**src/rtl/decimal_entry.sv**
```systemverilog
// ============================================================================
// Module   : decimal_entry
// Purpose  : Keypad decimal-to-binary operand accumulator (x10 shift-add,
//            optional restoring divide-by-10 backspace when
//            DECIMAL_ENTRY_BACKSPACE_EN is defined).
// Revision : 1.0 - initial release
// ============================================================================
`default_nettype none

module decimal_entry #(
    parameter int WIDTH      = 8,
    parameter int MAX_DIGITS = 3
) (
    input  logic             clk,
    input  logic             rst,
    input  logic             key_valid,
    input  logic [3:0]       key_code,
    output logic             key_ready,
    output logic [WIDTH-1:0] value,
    output logic [3:0]       digit_count,
    output logic             overflow,
    output logic [WIDTH-1:0] result,
    output logic             result_valid
);

    localparam int AW = WIDTH + 4;

    localparam logic [1:0] c_idle = 2'd0;
    localparam logic [1:0] c_mul  = 2'd1;
    localparam logic [1:0] c_add  = 2'd2;
`ifdef DECIMAL_ENTRY_BACKSPACE_EN
    localparam logic [1:0] c_div  = 2'd3;
    localparam logic [3:0] c_key_back = 4'd11;
    localparam int CW = $clog2(WIDTH + 1);
`endif

    localparam logic [3:0]    c_key_clear  = 4'd10;
    localparam logic [3:0]    c_key_enter  = 4'd12;
    localparam logic [3:0]    c_max_digits = 4'(MAX_DIGITS);
    localparam logic [AW-1:0] c_max_val    = {4'b0000, {WIDTH{1'b1}}};

    logic [1:0]    r_state;
    logic [1:0]    w_next_state;
    logic [3:0]    r_digit;
    logic [AW-1:0] r_acc;
    logic [AW-1:0] w_mul;
    logic [AW-1:0] w_sum;
    logic          w_accept;
    logic          w_is_digit;
    logic          w_reject;
    logic          w_leading_zero;

`ifdef DECIMAL_ENTRY_BACKSPACE_EN
    logic [WIDTH-1:0] r_quo;
    logic [3:0]       r_rem;
    logic [CW-1:0]    r_div_cnt;
    logic [4:0]       w_trial;
    logic             w_ge;
    logic [3:0]       w_rem_next;

    // One restoring step: bring down the next dividend bit, subtract 10 if it fits.
    assign w_trial    = {r_rem, r_quo[WIDTH-1]};
    assign w_ge       = (w_trial >= 5'd10);
    assign w_rem_next = w_ge ? 4'(w_trial - 5'd10) : w_trial[3:0];
`endif

    assign w_accept       = key_valid && key_ready;
    assign w_is_digit     = (key_code <= 4'd9);
    assign w_mul          = ({4'b0000, value} << 3) + ({4'b0000, value} << 1);
    assign w_sum          = r_acc + AW'(r_digit);
    assign w_reject       = (digit_count == c_max_digits) || (w_sum > c_max_val);
    assign w_leading_zero = (value == '0) && (r_digit == 4'd0);

    always_ff @(posedge clk) begin
        if (rst) begin
            r_state <= c_idle;
        end else begin
            r_state <= w_next_state;
        end
    end

    always_comb begin
        w_next_state = r_state;
        case (r_state)
            c_idle: begin
                if (w_accept && w_is_digit) begin
                    w_next_state = c_mul;
                end
`ifdef DECIMAL_ENTRY_BACKSPACE_EN
                else if (w_accept && (key_code == c_key_back) && (digit_count != 4'd0)) begin
                    w_next_state = c_div;
                end
`endif
            end
            c_mul:   w_next_state = c_add;
            c_add:   w_next_state = c_idle;
`ifdef DECIMAL_ENTRY_BACKSPACE_EN
            c_div: begin
                if (r_div_cnt == CW'(WIDTH)) begin
                    w_next_state = c_idle;
                end
            end
`endif
            default: w_next_state = c_idle;
        endcase
    end

    always_comb begin
        key_ready = (r_state == c_idle);
    end

    always_ff @(posedge clk) begin
        if (rst) begin
            value        <= '0;
            digit_count  <= 4'd0;
            overflow     <= 1'b0;
            result       <= '0;
            result_valid <= 1'b0;
            r_digit      <= 4'd0;
            r_acc        <= '0;
`ifdef DECIMAL_ENTRY_BACKSPACE_EN
            r_quo        <= '0;
            r_rem        <= 4'd0;
            r_div_cnt    <= '0;
`endif
        end else begin
            result_valid <= 1'b0;
            case (r_state)
                c_idle: begin
                    if (w_accept) begin
                        if (w_is_digit) begin
                            r_digit <= key_code;
                        end else if (key_code == c_key_clear) begin
                            value       <= '0;
                            digit_count <= 4'd0;
                            overflow    <= 1'b0;
                        end else if (key_code == c_key_enter) begin
                            result       <= value;
                            result_valid <= 1'b1;
                            value        <= '0;
                            digit_count  <= 4'd0;
                            overflow     <= 1'b0;
                        end
`ifdef DECIMAL_ENTRY_BACKSPACE_EN
                        else if ((key_code == c_key_back) && (digit_count != 4'd0)) begin
                            r_quo     <= value;
                            r_rem     <= 4'd0;
                            r_div_cnt <= '0;
                        end
`endif
                    end
                end
                c_mul: begin
                    r_acc <= w_mul;
                end
                c_add: begin
                    // Reject before commit so a too-large sum never reaches value.
                    if (w_reject) begin
                        overflow <= 1'b1;
                    end else begin
                        value <= w_sum[WIDTH-1:0];
                        if (!w_leading_zero) begin
                            digit_count <= digit_count + 4'd1;
                        end
                    end
                end
`ifdef DECIMAL_ENTRY_BACKSPACE_EN
                c_div: begin
                    if (r_div_cnt == CW'(WIDTH)) begin
                        value       <= r_quo;
                        digit_count <= digit_count - 4'd1;
                        overflow    <= 1'b0;
                    end else begin
                        r_quo     <= {r_quo[WIDTH-2:0], w_ge};
                        r_rem     <= w_rem_next;
                        r_div_cnt <= r_div_cnt + CW'(1);
                    end
                end
`endif
                default: ;
            endcase
        end
    end

endmodule

`default_nettype wire

```
**config.mk**
```make
export PLATFORM = asap7
export DESIGN_NAME = decimal_entry
export DESIGN_NICKNAME = d
export VERILOG_FILES = /design/src/rtl/decimal_entry.sv
export SDC_FILE = /design/constraint.sdc
export NUM_CORES = 1
export LEC_CHECK = 0
export BUFFER_PORTS_ARGS = -buffer_cell BUFx2_ASAP7_75t_R
export CAP_MARGIN = 20
export CORE_MARGIN = 1.5
export CORE_UTILIZATION = 45
export CORNER = BC
export DETAILED_ROUTE_END_ITERATION = 8
export HOLD_SLACK_MARGIN = 5.0
export PLACE_DENSITY_LB_ADDON = 0.05
export SETUP_SLACK_MARGIN = 5.0
export SYNTH_ARGS = -nofsm -noshare
export SYNTH_HDL_FRONTEND = slang
export SYNTH_SLANG_ARGS = --single-unit
```
**constraint.sdc**
```tcl
# times in ps, capacitances in fF
create_clock -name clk -period 360 [get_ports clk]
set_input_delay 36 -clock clk [delete_from_list [all_inputs] [get_ports clk]]
set_output_delay 36 -clock clk [all_outputs]
set_load 5 [all_outputs]
```
== Word-level counts from Yosys, hierarchy flattened ==
Cells that the tools add are included.

* Order comparisons: 2
* Equal/unequal tests: 12
* Bitwise logic cells: 4
* Mux-type cells: 22
* Reductions and logical operators: 14
* Add/sub/neg operators: 3

{| class="wikitable"
|+ Operator list
! operator !! number
|-
| 8-bit two-way mux || 5
|-
| 4-bit two-way mux || 6
|-
| 8-bit case mux with 2 select lines || 1
|-
| 5-bit AND reduction || 3
|-
| 11-bit by 9-bit adder with 12-bit output || 1
|-
| 12-bit by 4-bit adder with 12-bit output || 1
|-
| 12-bit by 8-bit greater-than comparator with 1-bit output, second input constant || 1
|-
| 4-bit equality test, second input constant || 2
|-
| 8-bit logical NOT || 1
|-
| 2-bit inequality test, second input constant || 4
|-
| 4-bit case mux with 2 select lines || 1
|-
| 1-bit two-way mux || 6
|-
| 6-bit AND reduction || 1
|-
| 5-bit OR reduction || 1
|-
| 4-bit by 1-bit adder with 4-bit output, second input constant || 1
|-
| 4-bit by 2-bit equality test with 1-bit output, second input constant || 1
|-
| 4-bit less-or-equal comparator, second input constant || 1
|-
| 4-bit logical NOT || 1
|-
| 2-bit by 1-bit inequality test with 1-bit output, second input constant || 2
|-
| 1-bit NOT || 4
|-
| 2-bit case mux with 2 select lines || 1
|-
| 1-bit logical AND || 3
|-
| 3-bit by 1-bit inequality test with 1-bit output, second input constant || 1
|-
| 3-bit AND reduction || 1
|-
| 7 further kinds || 7
|}

* Input port bits: 7
* Bits in registers: 40
* Word-level logic and storage cells: 65

== Longest topological paths before layout ==
Gate-level depths: netlist (run 1).

* Depth in word-level cells: 6
* Gate-level depth with buffers: 13

== Least setup slack after synthesis (run 1) ==
No wires, ideal clock.

* Path kind: flip-flop to flip-flop
* From: register value[0]
* To: register r_acc[10]
* Cell stages (with the launch flop): 14
* Data required time: 346.0 ps
* Buffers on the path: 0
* Clock period less this slack: 267.0 ps
* Setup slack: 93.0 ps
* Setup time: 14.0 ps
* Data arrival time: 253.0 ps
* Path through: DFFHQNx1 > OR2x2 > FAx1 > FAx1 > INVx1 > FAx1 > INVx1 > FAx1 > INVx1 > FAx1 > OR3x1 > INVx1 > OR3x1 > AOI21x1

* Longest elaborated chain between the ends: 1

{| class="wikitable"
|+ Ends and longest elaborated chain
! item !! line !! RTL
|-
| start, declared || 19 || <nowiki>output logic [WIDTH-1:0] value,</nowiki>
|-
| start signal, assigned || 161 || <nowiki>value <= w_sum[WIDTH-1:0];</nowiki>
|-
| 11-bit by 9-bit adder with 12-bit output || 69 || <nowiki>assign w_mul = ({4'b0000, value} << 3) + ({4'b0000, value} << 1);</nowiki>
|-
| end signal, assigned || 154 || <nowiki>r_acc <= w_mul;</nowiki>
|-
| end, declared || 45 || <nowiki>logic [AW-1:0] r_acc;</nowiki>
|}

No other way between the ends.
A chain may end at the register's enable or synchronous reset.

== Worst setup path in the final report (run 1) ==
Ends and elaborated chain as after synthesis.

==> impl_results.md, run 1 <==
- Synthesized flop and latch total: 39
- Global-route wire length before repair: 1020 um
- Tot GR Track Use: 5.90%
- Max clock buf depth: 2
- Worst Tran Pin Value: 153 ps
- Antenna cells: 0
- Relative slew slack: 52.1%
- Placed Area: 34.8 um^2
- Mapped Nets: 271
- Clock latency on the worst-skew pair: 38 ps
- Post-synth cell types: 36
- Register area: 11.4 um^2
- WL final: 624 um
- Final hold violations: 0
- Power per cell area: 8510 nW/um^2
- Final period utilization: 78.4%
- Post-CTS sizing: 0
- Final Core Density: 51.7%
- Largest net degree at the start of global routing: 34
- Count of pins over their slew limit: 0
- HPWL Detailed: 464 um
- Syn. warnings: 1
- Finished Layout Cells: 335
- Multi-input logic area: 17.8 um^2
- DR WL M3: 279 um
- R2R setup slack: 78 ps
- Detailed-route via count: 2286
- Leakage Power: 22.4 nW
- DIE HEIGHT: 11.5 um
- I/O Buffers: 29
- Layout area overhead: 8.82%
- Status: completed
- Setup crit start kind: register
- Antenna-violating nets left: 0
- H-tree depth: 2
- R2R Path End: r_acc[10]$_SDFFE_PP0P_
- CP Data Required Time: 386 ps
- CTS Root Cell: BUFx2
- Num rows: 30
- Hold depth: 2
- Syn Inst Count: 258
- TritonCTS clock tree: done
- VDD IR-drop max: 1.75 mV
- Register area share after synthesis: 35.1%
- Clk slew on worst S/H paths: 24 ps
- CP Class: reg -> reg
- Hold Path Class: in -> reg
- WL M4: 45 um
- Synthesized area per cell: 0.126 um^2
- Wire length per cell: 1.86 um
- RSZ-0062 raised after global routing: no
- Launch point of the worst reg-to-reg path: value[0]$_SDFFE_PP0P_
- CP Data Arrival Time: 308 ps
- Crit-path max FO: 5
- Count of final setup violators: 0
- Chip Width: 11.5 um
- Hold_sp: key_code[0]
- Setup WS pre-CTS: 83.5 ps
- Final GP Congestion: 0.531
- M2 WL: 278 um
- Fin Clk Skew: 2.85 ps
- Highest clock rate: 3540 MHz
- Worst r2r path cells: 13
- Final min period: 282 ps
- # hold bufs at CTS: 0
- Initial DRC count: 48
- Drt first pass iters: 3
- # IOs: 30
- Worst Hold Path EP: r_digit[0]$_SDFFE_PP0P_
- CTS sink cnt: 39
- Core area: 68.2 um^2
- Vias/cell: 6.82
- Post-Syn Area: 32.4 um^2
- DIE AREA: 132 um^2
- Number of global-route vias before repair: 2080
- GR Overflow Total: 0
- # fillers: 400
- Number of buffers created by CTS: 5
- Starting Density: 47.5%
- Total of max-cap violations: 0
- Drt drc: 0
- Layout Nets: 289
- Post-Place Cells: 329
- Final worst-path setup slack: 77.9 ps
- Setup_tns: 0 ps
- Final instance area: 35.3 um^2
- Layout cell share with drive strength beyond 1: 32.4%
- Critical Path End Type: register
- Setup Fix Bufs, Post-CTS: 0
[per-layer routing]
layer  GRT usage (%)  vias to the layer above  share of wire, %
M1                 -                      887                 -
M6                 0                        0                 0
M4              1.88                       21               7.2
M5              1.70                        0               3.0
M2              14.7                     1275                45
M3              10.5                      103                45
M7                 0                        -                 0
[registers in the layout, indices dropped and copies added (netlist names)]
signal        count
digit_count       4
overflow          1
r_acc            11
r_digit           4
r_state           2
result            8
result_valid      1
value             8
[stage by stage]
stage / total power [mW] / hold slack [ps]
3_5_place_dp: 0.234 / 49.5
4_1_cts: 0.301 / 16.8
3_3_place_gp: 0.234 / 49.2
6_report: 0.300 / 18.4
2_1_floorplan: 0.229 / 47.1
5_1_grt: 0.310 / 15.9
[cells in the mapped netlist]
master | n | area, um^2
OA22x2 | 1 | 0.146
OR4x1 | 3 | 0.306
AND5x1 | 1 | 0.117
AND2x2 | 5 | 0.437
DFFHQNx1 | 39 | 11.4
AND4x2 | 5 | 0.583
XNOR2x2 | 2 | 0.321
NAND2x1 | 27 | 2.36
NAND3x2 | 1 | 0.292
OR3x1 | 8 | 0.700
AND3x1 | 7 | 0.612
AND4x1 | 5 | 0.510
INVx1 | 40 | 1.75
OR2x2 | 3 | 0.262
BUFx3 | 4 | 0.350
NAND2x2 | 1 | 0.146
OR5x1 | 3 | 0.350
OA21x2 | 2 | 0.204
AOI21x1 | 7 | 0.816
AO32x1 | 3 | 0.350
OAI21x1 | 2 | 0.233
AO31x2 | 1 | 0.233
NOR2x1 | 13 | 1.14
OA222x2 | 1 | 0.175
AO21x2 | 2 | 0.204
BUFx2 | 13 | 0.948
OA211x2 | 22 | 2.57
AO211x2 | 1 | 0.233
AO21x1 | 18 | 1.57
MAJx2 | 1 | 0.131
XOR2x2 | 6 | 0.962
NOR3x1 | 1 | 0.160
XNOR2x1 | 2 | 0.350
BUFx6f | 1 | 0.146
AO221x1 | 1 | 0.146
FAx1 | 6 | 1.22
[layout make-up]
class / instances / share of cell area [%]
clock buffers: 6 / 1.24
inverters: 40 / 4.96
multi-input cells: 161 / 50.6
flip-flops and latches: 39 / 32.2
well taps: 60 / 4.96
repair buffers: 29 / 5.99
[cells in the final DEF (no fill, tap or decap), types with 3 or more instances in the layout]
cell type,n
INVx1,40
DFFHQNx1,39
BUFx2,35
NAND2x1,27
OA211x2,22
AO21x1,18
NOR2x1,13
OR3x1,8
AND3x1,7
AOI21x1,7
XOR2x2,6
FAx1,6
AND2x2,5
AND4x2,5
AND4x1,5
OR2x2,3
OR5x1,3
OR4x1,3
AO32x1,3
[worst max-delay path by stage]
stage,startpoint,endpoint,slack (ps),cells past startpoint
2_1_floorplan,value[0]$_SDFFE_PP0P_,r_acc[10]$_SDFFE_PP0P_,93,13
4_1_cts,value[0]$_SDFFE_PP0P_,r_acc[10]$_SDFFE_PP0P_,78,13
3_5_place_dp,value[0]$_SDFFE_PP0P_,r_acc[10]$_SDFFE_PP0P_,84,13
5_1_grt,value[0]$_SDFFE_PP0P_,r_acc[10]$_SDFFE_PP0P_,68,13
3_3_place_gp,value[0]$_SDFFE_PP0P_,r_acc[10]$_SDFFE_PP0P_,86,13
6_report,value[0]$_SDFFE_PP0P_,r_acc[10]$_SDFFE_PP0P_,78,13
[worst max-delay path, stage by stage (launching register included)]
cell	delay, ps
DFFHQNx1	52
OR2x2	22
FAx1	16
FAx1	21
INVx1	12
FAx1	17
INVx1	12
FAx1	19
INVx1	13
FAx1	28
OR3x1	19
INVx1	7
OR3x1	22
AOI21x1	9
[power breakdown]
| part | internal (mW) | total, mW | leakage [nW] | switching, mW |
|---|---|---|---|---|
| logic | 0.0232 | 0.0495 | 15.7 | 0.0263 |
| clock network | 0.0224 | 0.0728 | 0.261 | 0.0504 |
| registers | 0.170 | 0.178 | 6.40 | 0.00808 |
| total | 0.215 | 0.300 | 22.4 | 0.0848 |
[kinds of logic after synthesis]
group                    Yosys count  synth area share [%]
AND/OR/NAND/NOR                   83                  24.6
AO/OA/AOI/OAI                     61                  21.2
buffers and inverters             58                  9.85
flip-flops                        39                  35.1
XOR/XNOR                          10                  5.04
adder cells (fa/ha/maj)            7                  4.18
Note: power is estimated with default switching activity, not from simulation.
==> inputs of run 2 (changes only) <==
Settings changed: ABC_AREA from default to 1.
Clock period 360 ps to 278 ps, I/O delays scaled along.
==> impl_results.md, run 2 <==
- Seq pwr share: 47.6% (-12 points)
- Leakage Power: 26.2 nW (+17%)
- Comb power frac: 18.7% (+2.2 points)
- Count of final setup violators: 0 (unchanged)
- Layout Nets: 342 (+18%)
- Crit-path max FO: 2 (-3)
- Critical Path End Type: register
- Detailed-route via count: 2440 (+6.7%)
- CP Class: reg -> reg
- Max clock buf depth: 2 (unchanged)
- Drt first pass iters: 4 (+1)
- # IOs: 30 (unchanged)
- Vias/cell: 6.19 (-9.2%)
- Crit-path max cell delay: 49 ps (-3 ps)
- Worst path cell trace: INVx3 -> NAND2x2 -> FAx1 -> FAx1 -> INVx1 -> FAx1 -> INVx1 -> FAx1 -> INVx1 -> FAx1 -> NOR2x1 -> XOR2x2 -> OA21x2
- Syn. warnings: 1 (unchanged)
- Synthesized flop and latch total: 39 (unchanged)
- Regs by FF count: r_acc: 11 flops, result: 8 flops, value: 8 flops
- Commonest cells after routing, fill and taps aside: INVx1, DFFHQNx1, BUFx2
- VDD IR-drop max: 3.11 mV (+78%)
- Clock latency on the worst-skew pair: 41 ps (+3 ps)
- Drt drc: 0 (unchanged)
- TritonCTS clock tree: done
- List of most frequent post-synthesis cells: INVx1, DFFHQNx1, NAND2x1
- Commonest non-fill, non-tap cell in the layout: INVx1
- Power per cell area: 12200 nW/um^2 (+44%)
- Mapped Nets: 302 (+11%)
- DR WL M3: 352 um (+26%)
- Num rows: 32 (+6.7%)
- Setup crit start kind: register
- Post-synth cell types: 28 (-22%)
- Ranking of synthesized cells by area: DFFHQNx1, NAND2x1, INVx1, OA21x2, AOI21x1
- Final Core Density: 53.2% (+1.5 points)
- Cell Int Power: 0.347 mW (+61%)
- WL M4: 30 um (-33%)
- Initial DRC count: 41 (-15%)
- DIE AREA: 140 um^2 (+5.8%)
- HPWL Detailed: 535 um (+15%)
- Post-Syn Area: 34.9 um^2 (+7.8%)
- Clock network power share: 33.7% (+9.5 points)
- Hold Path Class: in -> reg
- Layout area overhead: 15.1%
- Register area share after synthesis: 32.5% (-2.5 points)
- Register area: 11.4 um^2 (unchanged)
- CTS Root Cell: BUFx2
- Final min period: 268 ps (-13.6 ps)
- Setup WS pre-CTS: 9.21 ps (-74.3 ps)
- Syn Inst Count: 289 (+12%)
- WL final: 688 um (+10%)
- Clk slew on worst S/H paths: 30 ps (+6 ps)
- Relative slew slack: 63.1% (+11 points)
- Chip Width: 11.8 um (+2.8%)
- Highest clock rate: 3720 MHz (+5.1%)
- I/O Buffers: 29 (unchanged)
- M2 WL: 285 um (+2.5%)
- GR Overflow Total: 0 (unchanged)
- Most common cell in the netlist: INVx1
- Core area: 75.6 um^2 (+11%)
- Switch Pwr: 0.146 mW (+72%)
- Primary FF master, synth: DFFHQNx1
- Max reg flops: 11 (unchanged)
- # fillers: 444 (+11%)
- Final period utilization: 96.6% (+18 points)
- Wire length per cell: 1.75 um (-6.3%)
- Post-synth top area cell: DFFHQNx1
- Global-route wire length before repair: 1110 um (+8.7%)
- R2R setup slack: 10 ps (-68 ps)
- H-tree depth: 2 (unchanged)
- Final GP Congestion: 0.553 (+4.2%)
- Synthesized area per cell: 0.121 um^2 (-3.7%)
- DIE HEIGHT: 11.8 um (+2.8%)
- Layout cell share with drive strength beyond 1: 35.5% (+3.1 points)
- Number of buffers created by CTS: 5 (unchanged)
- Count of pins over their slew limit: 0 (unchanged)
- CTS sink cnt: 39 (unchanged)
- Placed Area: 38.8 um^2 (+11%)
- Final hold violations: 0 (unchanged)
- Yosys top cell area share: 32.5% (-2.5 points)
- Fin Clk Skew: 4.63 ps (+1.78 ps)
- Number of global-route vias before repair: 2309 (+11%)
- CP Data Arrival Time: 301 ps (-7 ps)
- Slowest CP cell: DFFHQNx1
- Largest net degree at the start of global routing: 29 (-15%)
- Antenna-violating nets left: 0 (unchanged)
- Design Power: 0.493 mW (+64%)
- Reg with most FFs: r_acc
- Sw frac: 29.6% (+1.4 points)
- RSZ-0062 raised after global routing: yes
- Antenna cells: 0 (unchanged)
- Final worst-path setup slack: 9.53 ps (-68.4 ps)
- Post-synth ARST share: 0% (unchanged)
- Final instance area: 40.2 um^2 (+14%)
- Worst Tran Pin Value: 118 ps (-35.4 ps)
- Total of max-cap violations: 0 (unchanged)
- Tot GR Track Use: 6.28% (+0.38 points)
- Starting Density: 46.2% (-1.3 points)
- Multi-input logic area: 19.9 um^2 (+12%)
- Status: completed
- Crit path top cell by count: FAx1
- CP Data Required Time: 311 ps (-75 ps)
run 2: cell types whose count changed after synthesis, sizes merged, moves of 5 or more:
cell / previous run / this run
AND3: 7 / 17
AND4: 10 / 3
AO21: 20 / 14
AOI21: 7 / 17
BUF: 18 / 11
INV: 40 / 59
NAND3: 1 / 8
NOR2: 13 / 18
OA21: 2 / 21
OA211: 22 / 11
OAI21: 2 / 17
OR3: 8 / 0
run 2: through the flow:
step                      cells  hold WS (ps)  TNS, ps
final                       394          7.73        0
after detailed placement    381          36.3        0
after global routing        394          7.47    -4.57
after CTS                   393          6.79        0
after floorplan             289          33.4   -0.473
after global placement      381          35.9        0
run 2: timing repair:
action	CTS	global route
resized for setup	0	1
hold buffers	4	0
endpoints found under the setup margin	0	4
setup buffers	0	1
hold endpoints to repair	4	0
run 2: final cells by class:
| class | count | area share, % |
|---|---|---|
| clock buffers | 7 | 2.28 |
| multi-input cells | 180 | 49.5 |
| repair buffers | 44 | 8.37 |
| inverters | 59 | 6.71 |
| clock inverters | 1 | 0.254 |
| well taps | 64 | 4.64 |
| flip-flops and latches | 39 | 28.3 |
run 2: final timing paths:
path / cells after the start / from / end
min: 2 / rst / digit_count[0]$_SDFFE_PP0P_
max: 13 / value[2]$_SDFFE_PP0P_ / r_acc[10]$_SDFFE_PP0P_
min reg2reg: 1 / value[7]$_SDFFE_PP0P_ / value[7]$_SDFFE_PP0P_
max reg2reg: 13 / value[2]$_SDFFE_PP0P_ / r_acc[10]$_SDFFE_PP0P_
run 2: cells by family (layout without fill, tap and decap cells):
logic type,Yosys count,in the layout,synth area share (%)
compound gates,82,82,25.5
simple gates,88,88,25.9
flops,39,39,32.5
buf+inv,70,111,10.7
fa+ha+maj,6,6,3.50
xor+xnor,4,4,1.84
run 2: metal layers:
layer / track usage, % / up-vias / share of wire (%)
M6: 0 / 0 / 0
M1: - / 999 / -
M2: 14.1 / 1334 / 41
M5: 1.58 / 0 / 2.8
M3: 13.1 / 78 / 51
M7: 0 / - / 0
M4: 1.62 / 29 / 4.4
run 2: worst max-delay path: cells and delay by family (launching register included):
kind	cells	cell delay (ps)
buf+inv	4	48
flops	1	49
fa+ha+maj	5	98
compound gates	1	14
simple gates	2	25
xor+xnor	1	26
run 2: power groups by stage:
stage / logic [mW] / registers (mW) / clock network, mW
6_report: 0.0921 / 0.235 / 0.166
5_1_grt: 0.0968 / 0.236 / 0.172
4_1_cts: 0.0926 / 0.235 / 0.166
3_5_place_dp: 0.0911 / 0.243 / 0
3_3_place_gp: 0.0912 / 0.243 / 0
2_1_floorplan: 0.0789 / 0.242 / 0
==> inputs of run 3 (changes only) <==
==> constraint.sdc (replaced) <==
# times in ps, capacitances in fF
create_clock -name clk -period 278 [get_ports clk]
set_input_delay 13.9 -clock clk [delete_from_list [all_inputs] [get_ports clk]]
set_output_delay 13.9 -clock clk [all_outputs]
set_load 5 [all_outputs]
==> impl_results.md, run 3 (synthesized netlist as in run 2, its figures left out) <==
- Worst Hold Path EP: r_state[0]$_SDFFE_PP0P_
- Regs by FF count: r_acc: 11 flops, result: 8 flops, value: 8 flops
- Hold Path Class: in -> reg
- CP Class: reg -> reg
- Final worst-path setup slack: 9.67 ps (+0.139 ps)
- GR Overflow Total: 0 (unchanged)
- Relative slew slack: 63.2% (+0.097 points)
- DIE AREA: 140 um^2 (unchanged)
- M2 WL: 285 um (unchanged)
- Clock latency on the worst-skew pair: 41 ps (about the same)
- Setup crit start kind: register
- Final min period: 268 ps (-0.139 ps)
- Count of pins over their slew limit: 0 (unchanged)
- Status: completed
- Drt first pass iters: 4 (unchanged)
- Starting Density: 46.2% (unchanged)
- HPWL Detailed: 535 um (unchanged)
- Total of max-cap violations: 0 (unchanged)
- DIE HEIGHT: 11.8 um (unchanged)
- Reg with most FFs: r_acc
- Layout Nets: 350 (+2.3%)
- # fillers: 440 (-0.90%)
- Max reg flops: 11 (unchanged)
- DR WL M3: 353 um (+0.28%)
- Highest metal layer with signal wires: M5
- Layout area overhead: 16.8%
- Commonest cells after routing, fill and taps aside: INVx1, BUFx2, DFFHQNx1
- R2R setup slack: 10 ps (about the same)
- Initial DRC count: 44 (+7.3%)
- Number of buffers created by CTS: 5 (unchanged)
- Max clock buf depth: 2 (unchanged)
- Largest net degree at the start of global routing: 29 (unchanged)
- Fin Clk Skew: 4.58 ps (-0.0509 ps)
- I/O Buffers: 29 (unchanged)
- Final Core Density: 54.0% (+0.77 points)
- Detailed-route via count: 2490 (+2.0%)
- Worst Tran Pin Value: 118 ps (-0.312 ps)
- Final GP Congestion: 0.553 (unchanged)
- Final period utilization: 96.5% (about the same)
- Power per cell area: 12100 nW/um^2 (-1.2%)
- Setup WS pre-CTS: 9.21 ps (unchanged)
- TritonCTS clock tree: done
- H-tree depth: 2 (unchanged)
- Hold depth: 4 (+2)
- Launch point of the worst reg-to-reg path: value[2]$_SDFFE_PP0P_
- VDD IR-drop max: 3.10 mV (about the same)
- Global-route wire length before repair: 1120 um (+1.2%)
- Wire length per cell: 1.72 um (-1.6%)
- Count of final setup violators: 0 (unchanged)
- CP Data Arrival Time: 301 ps (about the same)
- Hold_sp: key_valid
- Antenna-violating nets left: 0 (unchanged)
- Core area: 75.6 um^2 (unchanged)
- Chip Width: 11.8 um (unchanged)
- Highest clock rate: 3730 MHz (about the same)
- Commonest non-fill, non-tap cell in the layout: INVx1
- WL final: 691 um (+0.44%)
- Tot GR Track Use: 6.36% (+0.081 points)
- Num rows: 32 (unchanged)
- WL M4: 34 um (+13%)
- Number of global-route vias before repair: 2345 (+1.6%)
- R2R Path End: r_acc[10]$_SDFFE_PP0P_
- Vias/cell: 6.19 (about the same)
- CTS Root Cell: BUFx2
- Worst r2r path cells: 13 (unchanged)
- Drt drc: 0 (unchanged)
- Crit-path max FO: 2 (unchanged)
- Layout cell share with drive strength beyond 1: 37.0% (+1.5 points)
- RSZ-0062 raised after global routing: yes
- # IOs: 30 (unchanged)
- Leakage Power: 26.5 nW (+1.3%)
- Critical Path End Type: register
- CTS sink cnt: 39 (unchanged)
- Antenna cells: 0 (unchanged)
- Min Hold Slack: 11.7 ps (+3.98 ps)
- Final hold violations: 0 (unchanged)
- Clk slew on worst S/H paths: 30 ps (about the same)
- CP Data Required Time: 311 ps (about the same)
-- run 3: changes by cell type in the layout (fill, tap and decap cells not counted) --
cell,delta
BUFx2,+8
-- run 3: repair_timing --
action / in CTS / in global routing
endpoints found under the hold margin: 14 / 0
hold buffers: 12 / 0
resized for setup: 0 / 1
setup endpoints to repair: 0 / 4
setup buffers: 0 / 1
-- run 3: area by class of cell --
type | count | area (um^2) | area share (%)
inverter | 59 | 2.70 | 6.61
sequential | 39 | 11.4 | 27.9
clock buffer | 7 | 0.919 | 2.25
tap | 64 | 1.87 | 4.57
timing repair buffer | 52 | 3.95 | 9.68
clock inverter | 1 | 0.102 | 0.250
multi-input combinational | 180 | 19.9 | 48.8
-- run 3: routing by layer --
metal	global-route usage (%)	vias to the layer above
M1	-	1015
M5	1.52	0
M4	1.62	23
M2	14.3	1361
M6	0	0
M7	0	-
M3	13.3	91
-- run 3: worst max path at each step --
| stage | from | to | cells after the start |
|---|---|---|---|
| after floorplan | value[2]$_SDFFE_PP0P_ | r_acc[10]$_SDFFE_PP0P_ | 13 |
| after global placement | value[0]$_SDFFE_PP0P_ | r_acc[10]$_SDFFE_PP0P_ | 13 |
| after detailed placement | value[0]$_SDFFE_PP0P_ | r_acc[10]$_SDFFE_PP0P_ | 13 |
| after CTS | value[0]$_SDFFE_PP0P_ | r_acc[10]$_SDFFE_PP0P_ | 13 |
| after global routing | value[2]$_SDFFE_PP0P_ | r_acc[10]$_SDFFE_PP0P_ | 13 |
| final | value[2]$_SDFFE_PP0P_ | r_acc[10]$_SDFFE_PP0P_ | 13 |
-- run 3: metrics by stage --
stage | setup TNS (ps) | instances | instance area, um^2 | total power, mW
CTS | 0 | 401 | 40.7 | 0.496
finish | 0 | 402 | 40.8 | 0.493
global route | -4.57 | 402 | 40.8 | 0.507
global placement | 0 | 381 | 38.8 | 0.334
floorplan | -0.473 | 289 | 35.0 | 0.321
detailed placement | 0 | 381 | 38.8 | 0.334
-- run 3: where the power goes --
group	internal [mW]	switching, mW	total [mW]
logic	0.0410	0.0535	0.0945
registers	0.223	0.0114	0.235
clock network	0.0842	0.0802	0.164
total	0.348	0.145	0.493
-- run 3: critical path, stage by stage, from the launching register on --
cell and delay [ps]:
DFFHQNx1 49, INVx3 9, NAND2x2 9, FAx1 19, FAx1 21, INVx1 12, FAx1 17, INVx1 13
FAx1 17, INVx1 14, FAx1 25, NOR2x1 16, XOR2x2 26, OA21x2 14
